### src/rtl/nabp_image_ram_scheduler.sv
// Image RAM owner for the backprojection engine.
// Each run is clear (zero-fill) -> wait for addresser -> stream PE output.
// Between runs the RAM serves host readout through a 1-cycle-latency read.
module nabp_image_ram_scheduler #(
  parameter int IMAGE_SIZE = 128,
  parameter int ADDR_W     = 14,
  parameter int DATA_W     = 16
) (
  input  logic              clk,
  input  logic              reset_n,
  input  logic              hs_kick,
  output logic              hs_busy,
  output logic              hs_done,
  input  logic              hs_rd_req,
  input  logic [ADDR_W-1:0] hs_rd_addr,
  output logic              hs_rd_gnt,
  output logic              hs_rd_valid,
  output logic [DATA_W-1:0] hs_rd_data,
  output logic              ia_kick,
  input  logic              ia_ir_kick,
  input  logic              ia_ir_done,
  input  logic              ia_addr_valid,
  input  logic [ADDR_W-1:0] ia_addr,
  output logic              ir_enable,
  input  logic              pe_valid,
  input  logic [DATA_W-1:0] pe_data,
  output logic              ram_en,
  output logic              ram_we,
  output logic [ADDR_W-1:0] ram_addr,
  output logic [DATA_W-1:0] ram_wdata,
  input  logic [DATA_W-1:0] ram_rdata
);

  localparam int unsigned       NPIX      = IMAGE_SIZE * IMAGE_SIZE;
  localparam logic [ADDR_W-1:0] LAST_ADDR = ADDR_W'(NPIX - 1);

  typedef enum logic [1:0] {
    IDLE,
    CLEAR,
    BP_WAIT,
    BP_RUN
  } state_t;

  state_t            state;
  logic [ADDR_W-1:0] clr_addr;
  logic              run_write;

  // Sequencer state, clear counter and registered pulse outputs.
  always_ff @(posedge clk) begin
    if (!reset_n) begin
      state       <= IDLE;
      clr_addr    <= '0;
      hs_done     <= 1'b0;
      hs_rd_valid <= 1'b0;
      ia_kick     <= 1'b0;
    end else begin
      hs_done     <= 1'b0;
      ia_kick     <= 1'b0;
      // A read granted alongside hs_kick still returns in the first CLEAR cycle.
      hs_rd_valid <= (state == IDLE) && hs_rd_req;
      unique case (state)
        IDLE: begin
          if (hs_kick) begin
            state    <= CLEAR;
            clr_addr <= '0;
          end
        end
        CLEAR: begin
          if (clr_addr == LAST_ADDR) begin
            state   <= BP_WAIT;
            ia_kick <= 1'b1;
          end else begin
            clr_addr <= clr_addr + 1'b1;
          end
        end
        BP_WAIT: begin
          if (ia_ir_kick) state <= BP_RUN;
        end
        BP_RUN: begin
          if (ia_ir_done && pe_valid) begin
            state   <= IDLE;
            hs_done <= 1'b1;
          end
        end
        default: state <= IDLE;
      endcase
    end
  end

  assign run_write = pe_valid && ia_addr_valid;

  // RAM port mux: exactly one master per state, idle outputs forced to zero.
  always_comb begin
    hs_busy   = (state != IDLE);
    hs_rd_gnt = 1'b0;
    ir_enable = 1'b0;
    ram_en    = 1'b0;
    ram_we    = 1'b0;
    ram_addr  = '0;
    ram_wdata = '0;
    unique case (state)
      IDLE: begin
        hs_rd_gnt = hs_rd_req;
        if (hs_rd_req) begin
          ram_en   = 1'b1;
          ram_addr = hs_rd_addr;
        end
      end
      CLEAR: begin
        ram_en   = 1'b1;
        ram_we   = 1'b1;
        ram_addr = clr_addr;
      end
      BP_WAIT: begin
        ram_en = 1'b0;
      end
      BP_RUN: begin
        ir_enable = pe_valid;
        if (run_write) begin
          ram_en    = 1'b1;
          ram_we    = 1'b1;
          ram_addr  = ia_addr;
          ram_wdata = pe_data;
        end
      end
      default: ram_en = 1'b0;
    endcase
  end

  // Read data is passed straight from the RAM during the valid cycle.
  always_comb begin
    hs_rd_data = '0;
    if (hs_rd_valid) hs_rd_data = ram_rdata;
  end

endmodule

### config.mk
export PLATFORM = asap7
export DESIGN_NAME = nabp_image_ram_scheduler
export DESIGN_NICKNAME = d
export VERILOG_FILES = /design/src/rtl/nabp_image_ram_scheduler.sv
export SDC_FILE = /design/constraint.sdc
export NUM_CORES = 1
export LEC_CHECK = 0
export ABC_CLOCK_PERIOD_IN_PS = 290
export BUFFER_PORTS_ARGS = -buffer_cell BUFx2_ASAP7_75t_R
export CORE_ASPECT_RATIO = 2
export CORE_UTILIZATION = 47
export CORNER = BC
export CTS_CLUSTER_SIZE = 24
export DETAILED_ROUTE_END_ITERATION = 10
export PLACE_DENSITY = 0.95
export SLEW_MARGIN = 20
export SYNTH_ARGS = -nofsm -noshare
export SYNTH_HDL_FRONTEND = slang
export SYNTH_SLANG_ARGS = --single-unit
### constraint.sdc
# times in ps, capacitances in fF
create_clock -name clk -period 290 [get_ports clk]
set_input_delay 14.5 -clock clk [delete_from_list [all_inputs] [get_ports clk]]
set_output_delay 14.5 -clock clk [all_outputs]
set_load 1 [all_outputs]
### asap7_excerpts/config.mk
# From asap7/config.mk (excerpt)
# A value set with ?= is a default, which the design's own settings replace.
export DONT_USE_CELLS          = *x1p*_ASAP7* *xp*_ASAP7*
export DONT_USE_CELLS          += SDF* ICG*
export PLACE_DENSITY ?= 0.60
export MIN_ROUTING_LAYER       ?= M2
export MIN_CLK_ROUTING_LAYER   ?= M4
export MAX_ROUTING_LAYER       ?= M7
### asap7_excerpts/tech.lef
# From asap7/lef/asap7_tech_1x_201209.lef (excerpt)
LAYER M2
  TYPE ROUTING ;
  DIRECTION HORIZONTAL ;
  WIDTH 0.018 ;
  PITCH 0.045 0.036 ;
END M2
LAYER M3
  TYPE ROUTING ;
  DIRECTION VERTICAL ;
  PITCH 0.036 ;
  WIDTH 0.018 ;
END M3
LAYER M4
  TYPE ROUTING ;
  DIRECTION HORIZONTAL ;
  PITCH 0.048 ;
  WIDTH 0.024 ;
END M4
LAYER M5
  TYPE ROUTING ;
  DIRECTION VERTICAL ;
  PITCH 0.048 ;
  WIDTH 0.024 ;
END M5
LAYER M6
  TYPE ROUTING ;
  DIRECTION HORIZONTAL ;
  PITCH 0.064 ;
  WIDTH 0.032 ;
END M6
LAYER M7
  TYPE ROUTING ;
  DIRECTION VERTICAL ;
  PITCH 0.064 ;
  WIDTH 0.032 ;
  TYPE ROUTING ;
  DIRECTION VERTICAL ;
END M7
# From asap7/lef/asap7sc7p5t_28_R_1x_220121a.lef (excerpt)
SITE asap7sc7p5t
  CLASS CORE ;
  SIZE 0.054 BY 0.270 ;
END asap7sc7p5t
### asap7_excerpts/setRC.tcl
# From asap7/setRC.tcl (excerpt)
# kohm/um and fF/um, for estimates until the routed wires are extracted.
set_layer_rc -layer M2 -resistance 4.62311E-02 -capacitance 1.84542E-01
set_layer_rc -layer M3 -resistance 3.63251E-02 -capacitance 1.53955E-01
set_layer_rc -layer M4 -resistance 2.03083E-02 -capacitance 1.89434E-01
set_layer_rc -layer M5 -resistance 1.93005E-02 -capacitance 1.71593E-01
set_layer_rc -layer M6 -resistance 1.18619E-02 -capacitance 1.76146E-01
set_layer_rc -layer M7 -resistance 1.25311E-02 -capacitance 1.47030E-01
set_wire_rc -signal -resistance 3.23151E-02 -capacitance 1.73323E-01
set_wire_rc -clock -resistance 5.13971E-02 -capacitance 1.44549E-01
### asap7_excerpts/cells.lib
/* Parts of the Liberty data used for synthesis and timing (excerpt, values as in the source). It
   holds, for a selection of cell families, the type with the most total area after synthesis of run
   1. It also covers part of the worst setup path after synthesis of run 1. Some of that path's arcs
   have their delay table, with only the index points near the path's slews and loads. Of an arc's
   conditions, only those that set its delay on the path are kept. The other tables are samples, cut
   to their first index points. Units and nominal conditions, the same in each file, are given once.
   Other cells, attributes and tables are omitted. */
/* asap7/lib/NLDM/asap7sc7p5t_AO_RVT_FF_nldm_211120.lib.gz */
library (asap7sc7p5t_AO_RVT_FF_nldm_211120) {
  delay_model : table_lookup;
  capacitive_load_unit (1,ff);
  leakage_power_unit : "1pW";
  time_unit : "1ps";
  voltage_unit : "1V";
  nom_temperature : 0;
  nom_voltage : 0.77;
  operating_conditions (PVT_0P77V_0C) {
    process : 1;
    temperature : 0;
    voltage : 0.77;
  }
  lu_table_template (delay_template_7x7_x1) {
    variable_1 : input_net_transition;
    variable_2 : total_output_net_capacitance;
  }
  cell (AO21x1_ASAP7_75t_R) {
    area : 0.08748;
    pin (Y) {
      direction : output;
      function : "(A1 * A2) + (B)";
      timing () {
        related_pin : "A2";
        timing_sense : positive_unate;
        timing_type : combinational;
        cell_fall (delay_template_7x7_x1) {
          index_1 ("5, 10, 20");
          index_2 ("0.72, 1.44");
          values ( \
            "13.5205, 15.6911", \
            "14.8948, 17.0571", \
            "17.4909, 19.6835" \
          );
        }
      }
    }
    pin (A1) {
      direction : input;
      capacitance : 0.620008;
    }
    pin (A2) {
      direction : input;
      capacitance : 0.634173;
    }
    pin (B) {
      direction : input;
      capacitance : 0.634463;
    }
  }
  cell (AO222x2_ASAP7_75t_R) {
    area : 0.17496;
    leakage_power () {
      value : 140.366;
    }
    pin (Y) {
      direction : output;
      function : "(A1 * A2) + (B1 * B2) + (C1 * C2)";
    }
    pin (A1) {
      direction : input;
      capacitance : 0.612009;
    }
    pin (A2) {
      direction : input;
      capacitance : 0.577875;
    }
    pin (B1) {
      direction : input;
      capacitance : 0.608173;
    }
    pin (B2) {
      direction : input;
      capacitance : 0.561761;
    }
    pin (C1) {
      direction : input;
      capacitance : 0.652363;
    }
    pin (C2) {
      direction : input;
      capacitance : 0.609353;
    }
  }
}
/* asap7/lib/NLDM/asap7sc7p5t_OA_RVT_FF_nldm_211120.lib.gz */
library (asap7sc7p5t_OA_RVT_FF_nldm_211120) {
  lu_table_template (delay_template_7x7_x1) {
    variable_1 : input_net_transition;
    variable_2 : total_output_net_capacitance;
  }
  cell (OAI21x1_ASAP7_75t_R) {
    area : 0.11664;
    pin (Y) {
      direction : output;
      function : "(!A1 * !A2) + (!B)";
      timing () {
        related_pin : "B";
        timing_sense : negative_unate;
        timing_type : combinational;
        when : "(!A1 * A2)";
        cell_rise (delay_template_7x7_x1) {
          index_1 ("5, 10, 20, 40");
          index_2 ("0.72, 1.44");
          values ( \
            "4.5153, 5.54415", \
            "5.77036, 7.0775", \
            "7.50921, 9.28714", \
            "9.86958, 12.2873" \
          );
        }
      }
    }
    pin (A1) {
      direction : input;
      capacitance : 1.23921;
    }
    pin (A2) {
      direction : input;
      capacitance : 1.07892;
    }
    pin (B) {
      direction : input;
      capacitance : 1.37889;
    }
  }
}
/* asap7/lib/NLDM/asap7sc7p5t_SIMPLE_RVT_FF_nldm_211120.lib.gz */
library (asap7sc7p5t_SIMPLE_RVT_FF_nldm_250407) {
  lu_table_template (delay_template_7x7) {
    variable_1 : input_net_transition;
    variable_2 : total_output_net_capacitance;
  }
  cell (AND2x2_ASAP7_75t_R) {
    area : 0.08748;
    cell_leakage_power : 91.3895;
    leakage_power () {
      value : 91.3895;
    }
    pin (Y) {
      direction : output;
      function : "(A * B)";
    }
    pin (A) {
      direction : input;
      capacitance : 0.565527;
    }
    pin (B) {
      direction : input;
      capacitance : 0.577011;
    }
  }
  cell (OR5x2_ASAP7_75t_R) {
    area : 0.13122;
    pin (Y) {
      direction : output;
      function : "(A) + (B) + (C) + (D) + (E)";
      timing () {
        related_pin : "E";
        timing_sense : positive_unate;
        timing_type : combinational;
        cell_fall (delay_template_7x7) {
          index_1 ("10, 20, 40");
          index_2 ("1.44, 2.88, 5.76");
          values ( \
            "39.629, 43.2119, 48.9314", \
            "41.0687, 44.6497, 50.3752", \
            "43.5211, 47.094, 52.8211" \
          );
        }
      }
    }
    pin (A) {
      direction : input;
      capacitance : 0.567263;
    }
    pin (B) {
      direction : input;
      capacitance : 0.522543;
    }
    pin (C) {
      direction : input;
      capacitance : 0.520554;
    }
    pin (D) {
      direction : input;
      capacitance : 0.52043;
    }
    pin (E) {
      direction : input;
      capacitance : 0.562403;
    }
  }
}
/* asap7/lib/NLDM/asap7sc7p5t_SEQ_RVT_FF_nldm_220123.lib */
library (asap7sc7p5t_SEQ_RVT_FF_nldm_220123) {
  lu_table_template (delay_template_7x7) {
    variable_1 : input_net_transition;
    variable_2 : total_output_net_capacitance;
  }
  power_lut_template (passive_power_template_7x1) {
    variable_1 : input_transition_time;
  }
  cell (DFFHQNx1_ASAP7_75t_R) {
    area : 0.2916;
    leakage_power () {
      value : 150.698;
    }
    pin (QN) {
      direction : output;
      function : "IQN";
      timing () {
        related_pin : "CLK";
        timing_sense : non_unate;
        timing_type : rising_edge;
        cell_fall (delay_template_7x7) {
          index_1 ("5, 10");
          index_2 ("2.88, 5.76");
          values ( \
            "41.5655, 50.4255", \
            "43.095, 51.954" \
          );
        }
      }
    }
    pin (CLK) {
      direction : input;
      capacitance : 0.52201;
      internal_power () {
        when : "(!D * !QN)";
        fall_power (passive_power_template_7x1) {
          index_1 ("5, 10, 20");
          values ( \
            "0.729938, 0.724046, 0.718802" \
          );
        }
      }
    }
    pin (D) {
      direction : input;
      capacitance : 0.62135;
    }
    ff (IQN,IQNN) {
      clocked_on : "CLK";
      next_state : "!D";
    }
  }
}
; ---- Use of the excerpt's cells after synthesis of run 1
[synth_cell_usage]
columns = lib_cell, n, total_area_um2
row1 = DFFHQNx1, 19, 5.540
row2 = AND2x2, 36, 3.149
row3 = AO222x2, 14, 2.449
row4 = OAI21x1, 3, 0.350
row5 = AO21x1, 3, 0.262
row6 = OR5x2, 1, 0.131
row7 = types not in the excerpt (25), 111, 10.177
row8 = total, 187, 22.060

; ---- Worst setup path after synthesis of run 1, arc by arc
; No wires, ideal clock.
[synth_path_start]
kind = flip-flop to flip-flop
launch_clk_at_ps = 0.0
[synth_arcs]
columns = lib_cell, arc, edge_in_out, in_slew_ps, fanout, output_load_fF, arc_delay_ps, t_out_ps
row1 = DFFHQNx1, CLK -> QN, rise -> fall, 0.0, 5, 3.58, 42.2, 42.2
row2 = OR5x2, E -> Y, fall -> fall, 28.0, 6, 4.53, 48.9, 91.1
row3 = OR4x2, B -> Y, fall -> fall, 22.4, 4, 3.38, 37.7, 128.8
row4 = AO21x1, A2 -> Y, fall -> fall, 17.3, 1, 1.33, 18.6, 147.4
row5 = BUFx6f, A -> Y, fall -> fall, 10.2, 8, 8.31, 16.3, 163.6
row6 = OAI21x1, B -> Y, fall -> rise, 10.5, 2, 1.29, 6.9, 170.5
row7 = AND3x2, A -> Y, rise -> rise, 16.2, 1, 0.62, 21.2, 191.7
[synth_path_end]
arrival_time_ps = 191.7
required_ps = 274.8
path_slack_ps = 83.1

==> flow_summary.rst, run 1 <==
.. list-table::
   :header-rows: 1

   * - Metric
     - Value
   * - Maximum frequency from static timing analysis
     - ~3.8 GHz
   * - Clock tree from TritonCTS
     - built
   * - Kind of cell with the highest combined delay on the critical path
     - simple AND/OR/NAND/NOR gates
   * - Tot GR Track Use
     - 0.09783
   * - Cell area reported after detailed placement
     - roughly 32 um^2
   * - Total power density per cell area
     - about 11,000 nW/um^2
   * - Sequential cell area
     - about 5.5 um^2
   * - Synthesis warning total
     - 1
   * - Data required time at the worst endpoint
     - approximately 280 ps
   * - Core area
     - around 45 um^2
   * - DR DRC count
     - 0
   * - Worst EP arrival
     - about 250 ps
   * - Number of register bits inferred by synthesis
     - 19
   * - Total Negative Setup Slacks
     - 0 ps
   * - Unique masters post-synth
     - 31
   * - Total wire length after detailed routing
     - between 600 and 700 um
   * - Startpoint class of the critical path
     - flop
   * - Post-synthesis instance area
     - approximately 22 um^2
   * - Vertical die dimension
     - roughly 12 um
   * - Category of the worst setup path capture point
     - output pin
   * - Setup repair after global routing missed its margin
     - no
   * - Largest net degree at the start of global routing
     - 26
   * - Count of standard-cell rows
     - 35
   * - Largest buffer count on any clock path
     - 2
   * - Die area
     - approximately 80 um^2
   * - Outcome
     - finished, final reports clean
   * - Average cell area after synthesis
     - 0.1180 um^2
   * - Max-slew violation count
     - 0
   * - Final Setup Violations
     - 0
   * - Post-CTS Resized
     - 0
   * - Leading cell type in the layout, fill and taps excluded
     - BUFx2
   * - Synthesized instance count
     - 187
   * - Boundary pin count
     - ~120
   * - Detailed-router iteration count before antenna repair
     - 4
   * - Buffers on Ports
     - around 120
   * - Multi-input logic area
     - 14.27 um^2
   * - Clock net sink count
     - 19
   * - Hold Path Class
     - in2reg
   * - Final period utilization
     - 0.9160
   * - Max Fanout on Critical Path
     - 25
   * - Root Buffer
     - BUFx2
   * - Final period demand of the worst path
     - 265.6 ps
   * - Synth Net Count
     - about 260
   * - Wire length of the first global-routing pass
     - ~1.0 mm
   * - Half-perimeter wire length after placement
     - roughly 550 um
   * - WL/cell
     - approximately 1.7 um
   * - Max_slew headroom
     - 0.6342
   * - Clock latency on the worst-skew pair
     - between 30 and 40 ps
   * - Area added between synthesis and finish
     - 45.80%
   * - Gr ovfl total
     - 0
   * - H-tree level count
     - 1
   * - Slowest cell on crit path
     - DFFHQNx1
   * - Post-route clock skew
     - around 2.4 ps
   * - Effective utilization at floorplan
     - 0.4857
   * - Commonest non-fill, non-tap cells in the layout
     - BUFx2 (127), AND2x2 (36), INVx1 (20)
   * - Fill count
     - approximately 240
   * - Share of layout cells above drive strength 1
     - 0.6722
   * - Worst-margin pin slew
     - between 100 and 150 ps
   * - Leakage power total
     - 21.20 nW
   * - Crit path buffers/inverters
     - 2
   * - Final Hold Viols
     - 0
   * - Vias in the first global route
     - 2,124
   * - Avg Vias per Cell
     - between 5 and 6
   * - Diodes inserted
     - 0
   * - Largest voltage drop on the vdd net
     - between 4000 and 5000 uV
   * - CP Class
     - reg2out
   * - Last weighted congestion value of the routability-driven placer
     - around 0.50
   * - Clock transition at the registers of the reported paths
     - between 20 and 25 ps
   * - Die X-Extent
     - ~7 um
   * - Routed vias
     - 2,231
   * - Register area share after synthesis
     - 0.2512
   * - Final Total Pwr
     - about 0.34 mW
   * - Post-route ant nets
     - 0
   * - Reported max-cap violation count
     - 0
   * - Crit-path max cell delay
     - ~67 ps
   * - Cells traversed along the worst timing path
     - NOR2x1 > AND3x1 > BUFx3 > AND2x2 > BUFx2
   * - Post-layout net count
     - around 370
   * - Initial DRC Count
     - 47
   * - Total CTS buffers
     - 3
   * - Final Cell Area
     - roughly 32 um^2
routing by layer:
layer | vias up | routed length (um) | global-route usage
M1 | 894 | - | -
M2 | 1137 | 215 | 0.1944
M3 | 166 | 308 | 0.1998
M4 | 34 | 76 | 0.03433
M5 | 0 | 37 | 0.04840
M6 | 0 | 0 | 0
M7 | - | 0 | 0
stage by stage:
| stage | utilization | hold WS [ps] | worst slack (ps) | std cells |
|---|---|---|---|---|
| after floorplan | - | 14.05 | 83.10 | 187 |
| after global placement | 0.6986 | 28.08 | 69.02 | 366 |
| after detailed placement | 0.6986 | 29.04 | 66.60 | 366 |
| after CTS | 0.7082 | 1.333 | 25.09 | 372 |
| after global routing | 0.7082 | 1.615 | 12.14 | 372 |
| final | 0.7082 | 1.918 | 24.35 | 372 |
synthesized netlist by cell type:
cell type / count / share of area
NOR2x1: 7 / 0.028
OA21x2: 7 / 0.032
OR4x2: 2 / 0.011
BUFx2: 10 / 0.033
AOI221x1: 2 / 0.019
AND2x4: 1 / 0.0066
NAND2x1: 12 / 0.048
OR3x1: 11 / 0.044
BUFx8: 2 / 0.016
AOI211x1: 1 / 0.0079
AND3x2: 1 / 0.0046
OR3x4: 3 / 0.018
OR3x2: 1 / 0.0046
NAND3x1: 1 / 0.0073
AOI21x1: 2 / 0.011
AO222x2: 14 / 0.11
DFFHQNx1: 19 / 0.25
AND4x1: 1 / 0.0046
AND4x2: 1 / 0.0053
AOI22x1: 2 / 0.013
OA211x2: 4 / 0.021
OR5x2: 1 / 0.0059
BUFx6f: 2 / 0.013
AO21x1: 3 / 0.012
AND3x1: 13 / 0.052
AO221x1: 1 / 0.0066
AND2x2: 36 / 0.14
OAI21x1: 3 / 0.016
OR2x2: 3 / 0.012
AO32x1: 1 / 0.0053
INVx1: 20 / 0.040
cell type report:
class / count / area share
multi-input combinational: 134 / 0.4438
sequential: 19 / 0.1723
inverter: 20 / 0.02720
clock buffer: 4 / 0.009066
tap: 70 / 0.06346
timing repair buffer: 125 / 0.2842
worst reg2reg max path, stage delays in order, from the launching register on:
cell and delay (ps):
DFFHQNx1 51, OR5x2 51, OR4x2 39, AO21x1 38, OAI21x1 15, AND3x2 22
logic make-up after synthesis:
| kind of cell | count (synthesis) | synth area share |
|---|---|---|
| AO/OA/AOI/OAI | 40 | 0.2545 |
| buffers and inverters | 34 | 0.1018 |
| flip-flops | 19 | 0.2512 |
| AND/OR/NAND/NOR | 94 | 0.3926 |
final timing paths:
kind | slack (ps) | startpoint | to | cells past startpoint
setup / recovery | 24 | state[0]$_SDFFE_PN0P_ | ram_wdata[4] | 5
hold / removal | 2 | reset_n | state[0]$_SDFFE_PN0P_ | 2
setup reg to reg | 67 | clr_addr[2]$_SDFFE_PN0P_ | clr_addr[5]$_SDFFE_PN0P_ | 5
hold reg to reg | 44 | clr_addr[12]$_SDFFE_PN0P_ | clr_addr[12]$_SDFFE_PN0P_ | 1
power breakdown:
| group | switching, mW | internal, mW | total (mW) |
|---|---|---|---|
| Sequential | 0.00858 | 0.107 | 0.115 |
| Combinational | 0.0853 | 0.0937 | 0.179 |
| Clock | 0.0321 | 0.0185 | 0.0506 |
flip-flops by register name, summed over array words and instances (netlist names):
name         count
hs_done          1
ia_kick          1
hs_rd_valid      1
clr_addr        14
state            2
what timing repair did:
item / CTS / global route
endpoints found under the hold margin: 1 / 0
setup buffers: 0 / 0
hold buffers: 2 / 0
Note: power is estimated with default switching activity, not from simulation.
==> run 2, diff against run 1 <==
--- a/config.mk
+++ b/config.mk
@@ -5,7 +5,7 @@
 export SDC_FILE = /design/constraint.sdc
 export NUM_CORES = 1
 export LEC_CHECK = 0
-export ABC_CLOCK_PERIOD_IN_PS = 290
+export ABC_CLOCK_PERIOD_IN_PS = 310
 export BUFFER_PORTS_ARGS = -buffer_cell BUFx2_ASAP7_75t_R
 export CORE_ASPECT_RATIO = 2
 export CORE_UTILIZATION = 47
==> constraint.sdc (replaced) <==
# times in ps, capacitances in fF
create_clock -name clk -period 310 [get_ports clk]
set_input_delay 15.5 -clock clk [delete_from_list [all_inputs] [get_ports clk]]
set_output_delay 15.5 -clock clk [all_outputs]
set_load 1 [all_outputs]
==> flow_summary.rst, run 2 (synthesis gave the netlist of run 1 again) <==
.. list-table::
   :header-rows: 1

   * - Metric
     - Value
   * - Worst-margin pin slew
     - 144.9 ps (+27.85 ps)
   * - Vertical die dimension
     - 11.69 um (unchanged)
   * - Die X-Extent
     - 6.844 um (unchanged)
   * - Clock net sink count
     - 19 (unchanged)
   * - Crit-path max cell delay
     - 66 ps (about the same)
   * - Tot GR Track Use
     - 0.09844 (+0.0006061)
   * - Last weighted congestion value of the routability-driven placer
     - 0.4861 (-3.6%)
   * - Routed vias
     - 2,269 (+1.7%)
   * - Core area
     - 45.42 um^2 (unchanged)
   * - Final Hold Viols
     - 0 (unchanged)
   * - Total CTS buffers
     - 3 (unchanged)
   * - Share of layout cells above drive strength 1
     - 0.6711 (-0.001089)
   * - Worst EP arrival
     - 260 ps (+9 ps)
   * - Post-route ant nets
     - 0 (unchanged)
   * - Commonest non-fill, non-tap cells in the layout
     - BUFx2 (126), AND2x2 (36), INVx1 (20)
   * - CP Class
     - reg2out
   * - WL/cell
     - 1.771 um (+3.3%)
   * - Final period demand of the worst path
     - between 200 and 300 ps
   * - Total Negative Setup Slacks
     - 0 ps (unchanged)
   * - Maximum frequency from static timing analysis
     - 3.633 GHz
   * - Final Setup Violations
     - 0 (unchanged)
   * - Reported max-cap violation count
     - 0 (unchanged)
   * - Max-slew violation count
     - 0 (unchanged)
   * - Biggest register
     - clr_addr
   * - Diodes inserted
     - 0 (unchanged)
   * - Leading cell type in the layout, fill and taps excluded
     - BUFx2
   * - M2 layer wirelength in the final routing
     - 217 um (+0.93%)
   * - Total power density per cell area
     - 10,610 nW/um^2 (-1.1%)
   * - Post-route clock skew
     - 3.588 ps (+1.229 ps)
   * - Total wire length after detailed routing
     - 657 um (+3.0%)
   * - Area added between synthesis and finish
     - 46.13%
   * - Boundary pin count
     - 122 (unchanged)
   * - Number of setup buffers added after CTS
     - 0 (unchanged)
   * - Half-perimeter wire length after placement
     - 564 um (+2.5%)
   * - Post-layout utilization of the core
     - 0.7098 (+0.001605)
   * - Number of flip-flops under the largest register name
     - 14 (unchanged)
   * - Slowest cell on crit path
     - DFFHQNx1
   * - Root Buffer
     - BUFx2
   * - Wire length of the first global-routing pass
     - 1.033 mm (+2.2%)
   * - Effective utilization at floorplan
     - 0.4857 (unchanged)
   * - DR DRC count
     - 0 (unchanged)
   * - Final period utilization
     - 0.8880
   * - Kind of cell with the highest combined delay on the critical path
     - simple AND/OR/NAND/NOR gates
   * - Total length of routed M3 wires
     - 313 um (+1.6%)
   * - Gr ovfl total
     - 0 (unchanged)
   * - Die area
     - 79.99 um^2 (unchanged)
   * - Clock transition at the registers of the reported paths
     - 26 ps (+2 ps)
   * - Final worst hold slack
     - 1.799 ps (-0.1191 ps)
   * - Vias in the first global route
     - 2,140 (+0.75%)
   * - Avg Vias per Cell
     - 6.116 (+2.0%)
   * - Max_slew headroom
     - 0.5472 (-0.08703)
   * - Clock tree from TritonCTS
     - built
   * - Largest net degree at the start of global routing
     - 33 (+27%)
   * - Initial DRC Count
     - 64 (+36%)
   * - Leakage power total
     - 21.27 nW (+0.29%)
   * - Detailed-router iteration count before antenna repair
     - 4 (unchanged)
   * - Data required time at the worst endpoint
     - 295 ps (+19 ps)
   * - Max Fanout on Critical Path
     - 32 (+28%)
   * - Final WS setup
     - 34.73 ps (+10.37 ps)
   * - Biggest regs
     - clr_addr (14), state (2)
   * - Final Total Pwr
     - 0.3419 mW (-0.83%)
   * - Startpoint class of the critical path
     - flop
   * - Count of standard-cell rows
     - 35 (unchanged)
   * - Crit path buffers/inverters
     - 1 (-1)
   * - Largest voltage drop on the vdd net
     - 4314 uV (-5.3%)
   * - Outcome
     - finished, final reports clean
   * - Length of routed M4 wiring
     - 82 um (+7.9%)
   * - Cells traversed along the worst timing path
     - NOR2x1 > AND3x1 > AO222x2 > BUFx2
   * - Hold Path Class
     - in2reg
   * - Post-layout net count
     - 370 (-0.27%)
   * - H-tree level count
     - 1 (unchanged)
   * - Buffers on Ports
     - 121 (unchanged)
   * - Largest buffer count on any clock path
     - 2 (unchanged)
   * - Clock latency on the worst-skew pair
     - 35 ps (about the same)
   * - Post-placement worst setup slack
     - 78.37 ps (+11.77 ps)
   * - Category of the worst setup path capture point
     - output pin
   * - Setup repair after global routing missed its margin
     - no
-- run 2: changes by cell type in the layout (fill, tap and decap cells not counted), sizes merged --
cell	before	now
BUF	129	128
-- run 2: repair_timing --
item	in CTS	in global routing
endpoints found under the hold margin	1	0
resized for setup	0	0
hold buffers	2	0
-- run 2: area by class of cell --
class	instances	area (um^2)
clock buffer	4	0.4520
inverter	20	0.8748
tap	70	2.041
timing repair buffer	124	9.054
sequential	19	5.540
multi-input combinational	134	14.27
fill	246	13.18
-- run 2: worst register-to-register path: stages, from the launching register on --
cell	delay, ps
DFFHQNx1	51
OR5x2	52
OR4x2	40
AO21x1	40
OAI21x1	16
AND3x2	23
-- run 2: layer usage --
layer	up-vias	GRT usage	part of all wire
M2	1162	0.1948	0.33
M3	182	0.2070	0.48
M1	892	-	-
M4	33	0.03180	0.12
M7	-	0	0
M5	0	0.04432	0.065
M6	0	0	0
-- run 2: metrics by stage --
stage,area (um^2),cells
finish,32.24,371
global route,32.24,371
CTS,32.24,371
detailed placement,31.64,365
global placement,31.64,365
floorplan,22.06,187
-- run 2: worst paths after layout --
path / cells after the start / end / startpoint / slack (ps)
worst max-delay path: 4 / ram_addr[9] / state[1]$_SDFFE_PN0P_ / 35
worst min-delay path: 2 / state[0]$_SDFFE_PN0P_ / reset_n / 2
worst max register to register: 5 / clr_addr[5]$_SDFFE_PN0P_ / clr_addr[2]$_SDFFE_PN0P_ / 85
worst min register to register: 1 / clr_addr[12]$_SDFFE_PN0P_ / clr_addr[12]$_SDFFE_PN0P_ / 44
-- run 2: power by group --
| group | switching, mW | internal, mW | leakage, nW |
|---|---|---|---|
| Clock | 0.0307 | 0.0349 | 0.359 |
| Sequential | 0.00626 | 0.0997 | 3.12 |
| Combinational | 0.0826 | 0.0877 | 17.8 |
==> run 3, diff against run 2 <==
--- a/config.mk
+++ b/config.mk
@@ -5,14 +5,14 @@
 export SDC_FILE = /design/constraint.sdc
 export NUM_CORES = 1
 export LEC_CHECK = 0
-export ABC_CLOCK_PERIOD_IN_PS = 310
+export ABC_CLOCK_PERIOD_IN_PS = 240
 export BUFFER_PORTS_ARGS = -buffer_cell BUFx2_ASAP7_75t_R
 export CORE_ASPECT_RATIO = 2
-export CORE_UTILIZATION = 47
+export CORE_UTILIZATION = 39
 export CORNER = BC
 export CTS_CLUSTER_SIZE = 24
 export DETAILED_ROUTE_END_ITERATION = 10
-export PLACE_DENSITY = 0.95
+export PLACE_DENSITY = 0.87
 export SLEW_MARGIN = 20
 export SYNTH_ARGS = -nofsm -noshare
 export SYNTH_HDL_FRONTEND = slang
==> constraint.sdc (replaced) <==
# times in ps, capacitances in fF
create_clock -name clk -period 240 [get_ports clk]
set_input_delay 12 -clock clk [delete_from_list [all_inputs] [get_ports clk]]
set_output_delay 12 -clock clk [all_outputs]
set_load 1 [all_outputs]
==> flow_summary.rst, run 3 (synthesis gave the netlist of run 1 again) <==
.. list-table::
   :header-rows: 1

   * - Metric
     - Value
   * - Biggest regs
     - clr_addr (14), state (2)
   * - Leakage power total
     - 22.06 nW (+3.7%)
   * - Worst-margin pin slew
     - 84.46 ps (-60.44 ps)
   * - Vias in the first global route
     - 2,218 (+3.6%)
   * - Length of routed M4 wiring
     - 100 um (+22%)
   * - Post-layout net count
     - 377 (+1.9%)
   * - Core area
     - 55.72 um^2 (+23%)
   * - Startpoint class of the critical path
     - flop
   * - Worst EP arrival
     - 219 ps (-41 ps)
   * - Area added between synthesis and finish
     - 49.90%
   * - Max_slew headroom
     - 0.7360 (+0.1889)
   * - Hold Path Class
     - in2reg
   * - Total wire length after detailed routing
     - 661 um (+0.61%)
   * - Data required time at the worst endpoint
     - 228 ps (-66 ps)
   * - Setup repair after global routing missed its margin
     - no
   * - Final Setup Violations
     - 0 (unchanged)
   * - Total power density per cell area
     - 13,470 nW/um^2 (+27%)
   * - Post-route ant nets
     - 0 (unchanged)
   * - H-tree level count
     - 1 (unchanged)
   * - Total Negative Setup Slacks
     - 0 ps (unchanged)
   * - Last weighted congestion value of the routability-driven placer
     - 0.4858 (about the same)
   * - Diodes inserted
     - 0 (unchanged)
   * - DR DRC count
     - 0 (unchanged)
   * - Slowest cell on crit path
     - DFFHQNx1
   * - Final Hold Viols
     - 0 (unchanged)
   * - Maximum frequency from static timing analysis
     - roughly 4.3 GHz
   * - Gr ovfl total
     - 0 (unchanged)
   * - Cells traversed along the worst timing path
     - BUFx3 > NOR2x1 > AND3x1 > BUFx3 > AO222x2 > BUFx2
   * - Number of flip-flops under the largest register name
     - 14 (unchanged)
   * - Total length of routed M3 wires
     - 331 um (+5.8%)
   * - Die area
     - 92.47 um^2 (+16%)
   * - Half-perimeter wire length after placement
     - 573.7 um (+1.7%)
   * - Crit-path max cell delay
     - 42 ps (-24 ps)
   * - Vertical die dimension
     - 12.64 um (+8.1%)
   * - Routed vias
     - 2,241 (-1.2%)
   * - Effective utilization at floorplan
     - 0.3959 (-0.08985)
   * - Wire length of the first global-routing pass
     - 997 um (-3.5%)
   * - Leading cell type in the layout, fill and taps excluded
     - BUFx2
   * - Max Fanout on Critical Path
     - 32 (unchanged)
   * - Clock latency on the worst-skew pair
     - 35 ps (about the same)
   * - Final period utilization
     - 0.9618
   * - Root Buffer
     - BUFx2
   * - Clock net sink count
     - 19 (unchanged)
   * - Initial DRC Count
     - 69 (+7.8%)
   * - Clock transition at the registers of the reported paths
     - 25 ps (-2 ps)
   * - Total CTS buffers
     - 3 (unchanged)
   * - Top cell by count, worst path
     - BUFx3
   * - Global Route M2 Usage
     - 0.1495 (-0.04531)
   * - Kind of cell with the highest combined delay on the critical path
     - buffers and inverters
   * - Die X-Extent
     - 7.318 um (+6.9%)
   * - Category of the worst setup path capture point
     - output pin
   * - Crit path buffers/inverters
     - 3 (+2)
   * - Detailed-router iteration count before antenna repair
     - 2 (-2)
   * - M2 layer wirelength in the final routing
     - 198 um (-8.8%)
   * - Largest net degree at the start of global routing
     - 33 (unchanged)
   * - Reported max-cap violation count
     - 0 (unchanged)
   * - Tot GR Track Use
     - 0.08309 (-0.01534)
   * - Biggest register
     - clr_addr
   * - Largest voltage drop on the vdd net
     - 5781 uV (+34%)
   * - Final period demand of the worst path
     - ~230 ps
   * - Max-slew violation count
     - 0 (unchanged)
   * - M3 track utilization from global routing
     - 0.1888 (-0.01819)
   * - CP Class
     - reg2out
   * - Number of setup buffers added after CTS
     - 0 (unchanged)
   * - Final worst hold slack
     - 0.1691 ps (-1.630 ps)
   * - WL/cell
     - 1.712 um (-3.3%)
   * - Buffers on Ports
     - 121 (unchanged)
   * - Outcome
     - finished, final reports clean
   * - Clock tree from TritonCTS
     - built
   * - Global route hottest layer
     - M3
   * - M4 routing resource usage after global routing
     - 0.02908 (-0.002721)
   * - Count of standard-cell rows
     - 39 (+11%)
   * - Post-route clock skew
     - 2.609 ps (-0.9791 ps)
   * - Boundary pin count
     - 122 (unchanged)
   * - Largest buffer count on any clock path
     - 2 (unchanged)
   * - Share of layout cells above drive strength 1
     - 0.6818 (+0.01072)
   * - Avg Vias per Cell
     - 5.806 (-5.1%)
   * - Commonest non-fill, non-tap cells in the layout
     - BUFx2 (128), AND2x2 (36), INVx1 (20)
[run 3: changes by cell type in the layout (fill, tap and decap cells not counted), sizes merged]
cell,delta
BUF,+7
[run 3: worst min-delay path: stages]
cell    delay [ps]
BUFx2           13
AND4x1          11
BUFx2           12
[run 3: layout make-up]
| type | instances | area, um^2 |
|---|---|---|
| Tap cell | 78 | 2.274 |
| Sequential cell | 19 | 5.555 |
| Inverter | 20 | 0.8748 |
| Timing Repair Buffer | 131 | 9.637 |
| Fill cell | 303 | 22.66 |
| Clock buffer | 4 | 0.4520 |
| Multi-Input combinational cell | 134 | 14.27 |
[run 3: stage by stage]
| stage | cells | worst slack [ps] | total power [mW] | instance area, um^2 | util |
|---|---|---|---|---|---|
| finish | 386 | 9.158 | 0.4455 | 33.07 | 0.5934 |
| floorplan | 187 | 33.10 | 0.2999 | 22.06 | - |
| global placement | 378 | 29.59 | 0.3611 | 32.31 | 0.5798 |
| detailed placement | 378 | 25.97 | 0.3633 | 32.31 | 0.5798 |
| global route | 386 | 2.368 | 0.4579 | 33.07 | 0.5934 |
| CTS | 386 | 2.262 | 0.4446 | 33.05 | 0.5931 |
[run 3: final timing paths]
kind	startpoint	to	slack (ps)	cells past startpoint
max	state[0]$_SDFFE_PN0P_	ram_addr[9]	9	6
max reg2reg	clr_addr[0]$_SDFFE_PN0P_	clr_addr[8]$_SDFFE_PN0P_	21	5
min reg2reg	clr_addr[12]$_SDFFE_PN0P_	clr_addr[12]$_SDFFE_PN0P_	45	1
min	pe_valid	hs_done$_SDFF_PN0_	0.2	3
[run 3: timing repair]
item | in CTS | in global routing
setup endpoints to repair | 0 | 14
endpoints found under the hold margin | 3 | 0
hold buffers | 4 | 0
resized for setup | 0 | 1
[run 3: report_power, final]
| group | leakage, nW | switching, mW | internal, mW | total, mW |
|---|---|---|---|---|
| registers | 3.16 | 0.00869 | 0.129 | 0.138 |
| clock network | 0.359 | 0.0402 | 0.0451 | 0.0854 |
| logic | 18.5 | 0.107 | 0.115 | 0.222 |
[run 3: layer usage]
layer  vias to the layer above  part of all wire
M1                         906                 -
M2                        1130              0.30
M3                         170              0.50
M4                          35              0.15
M5                           0             0.045
M6                           0                 0
M7                           -                 0
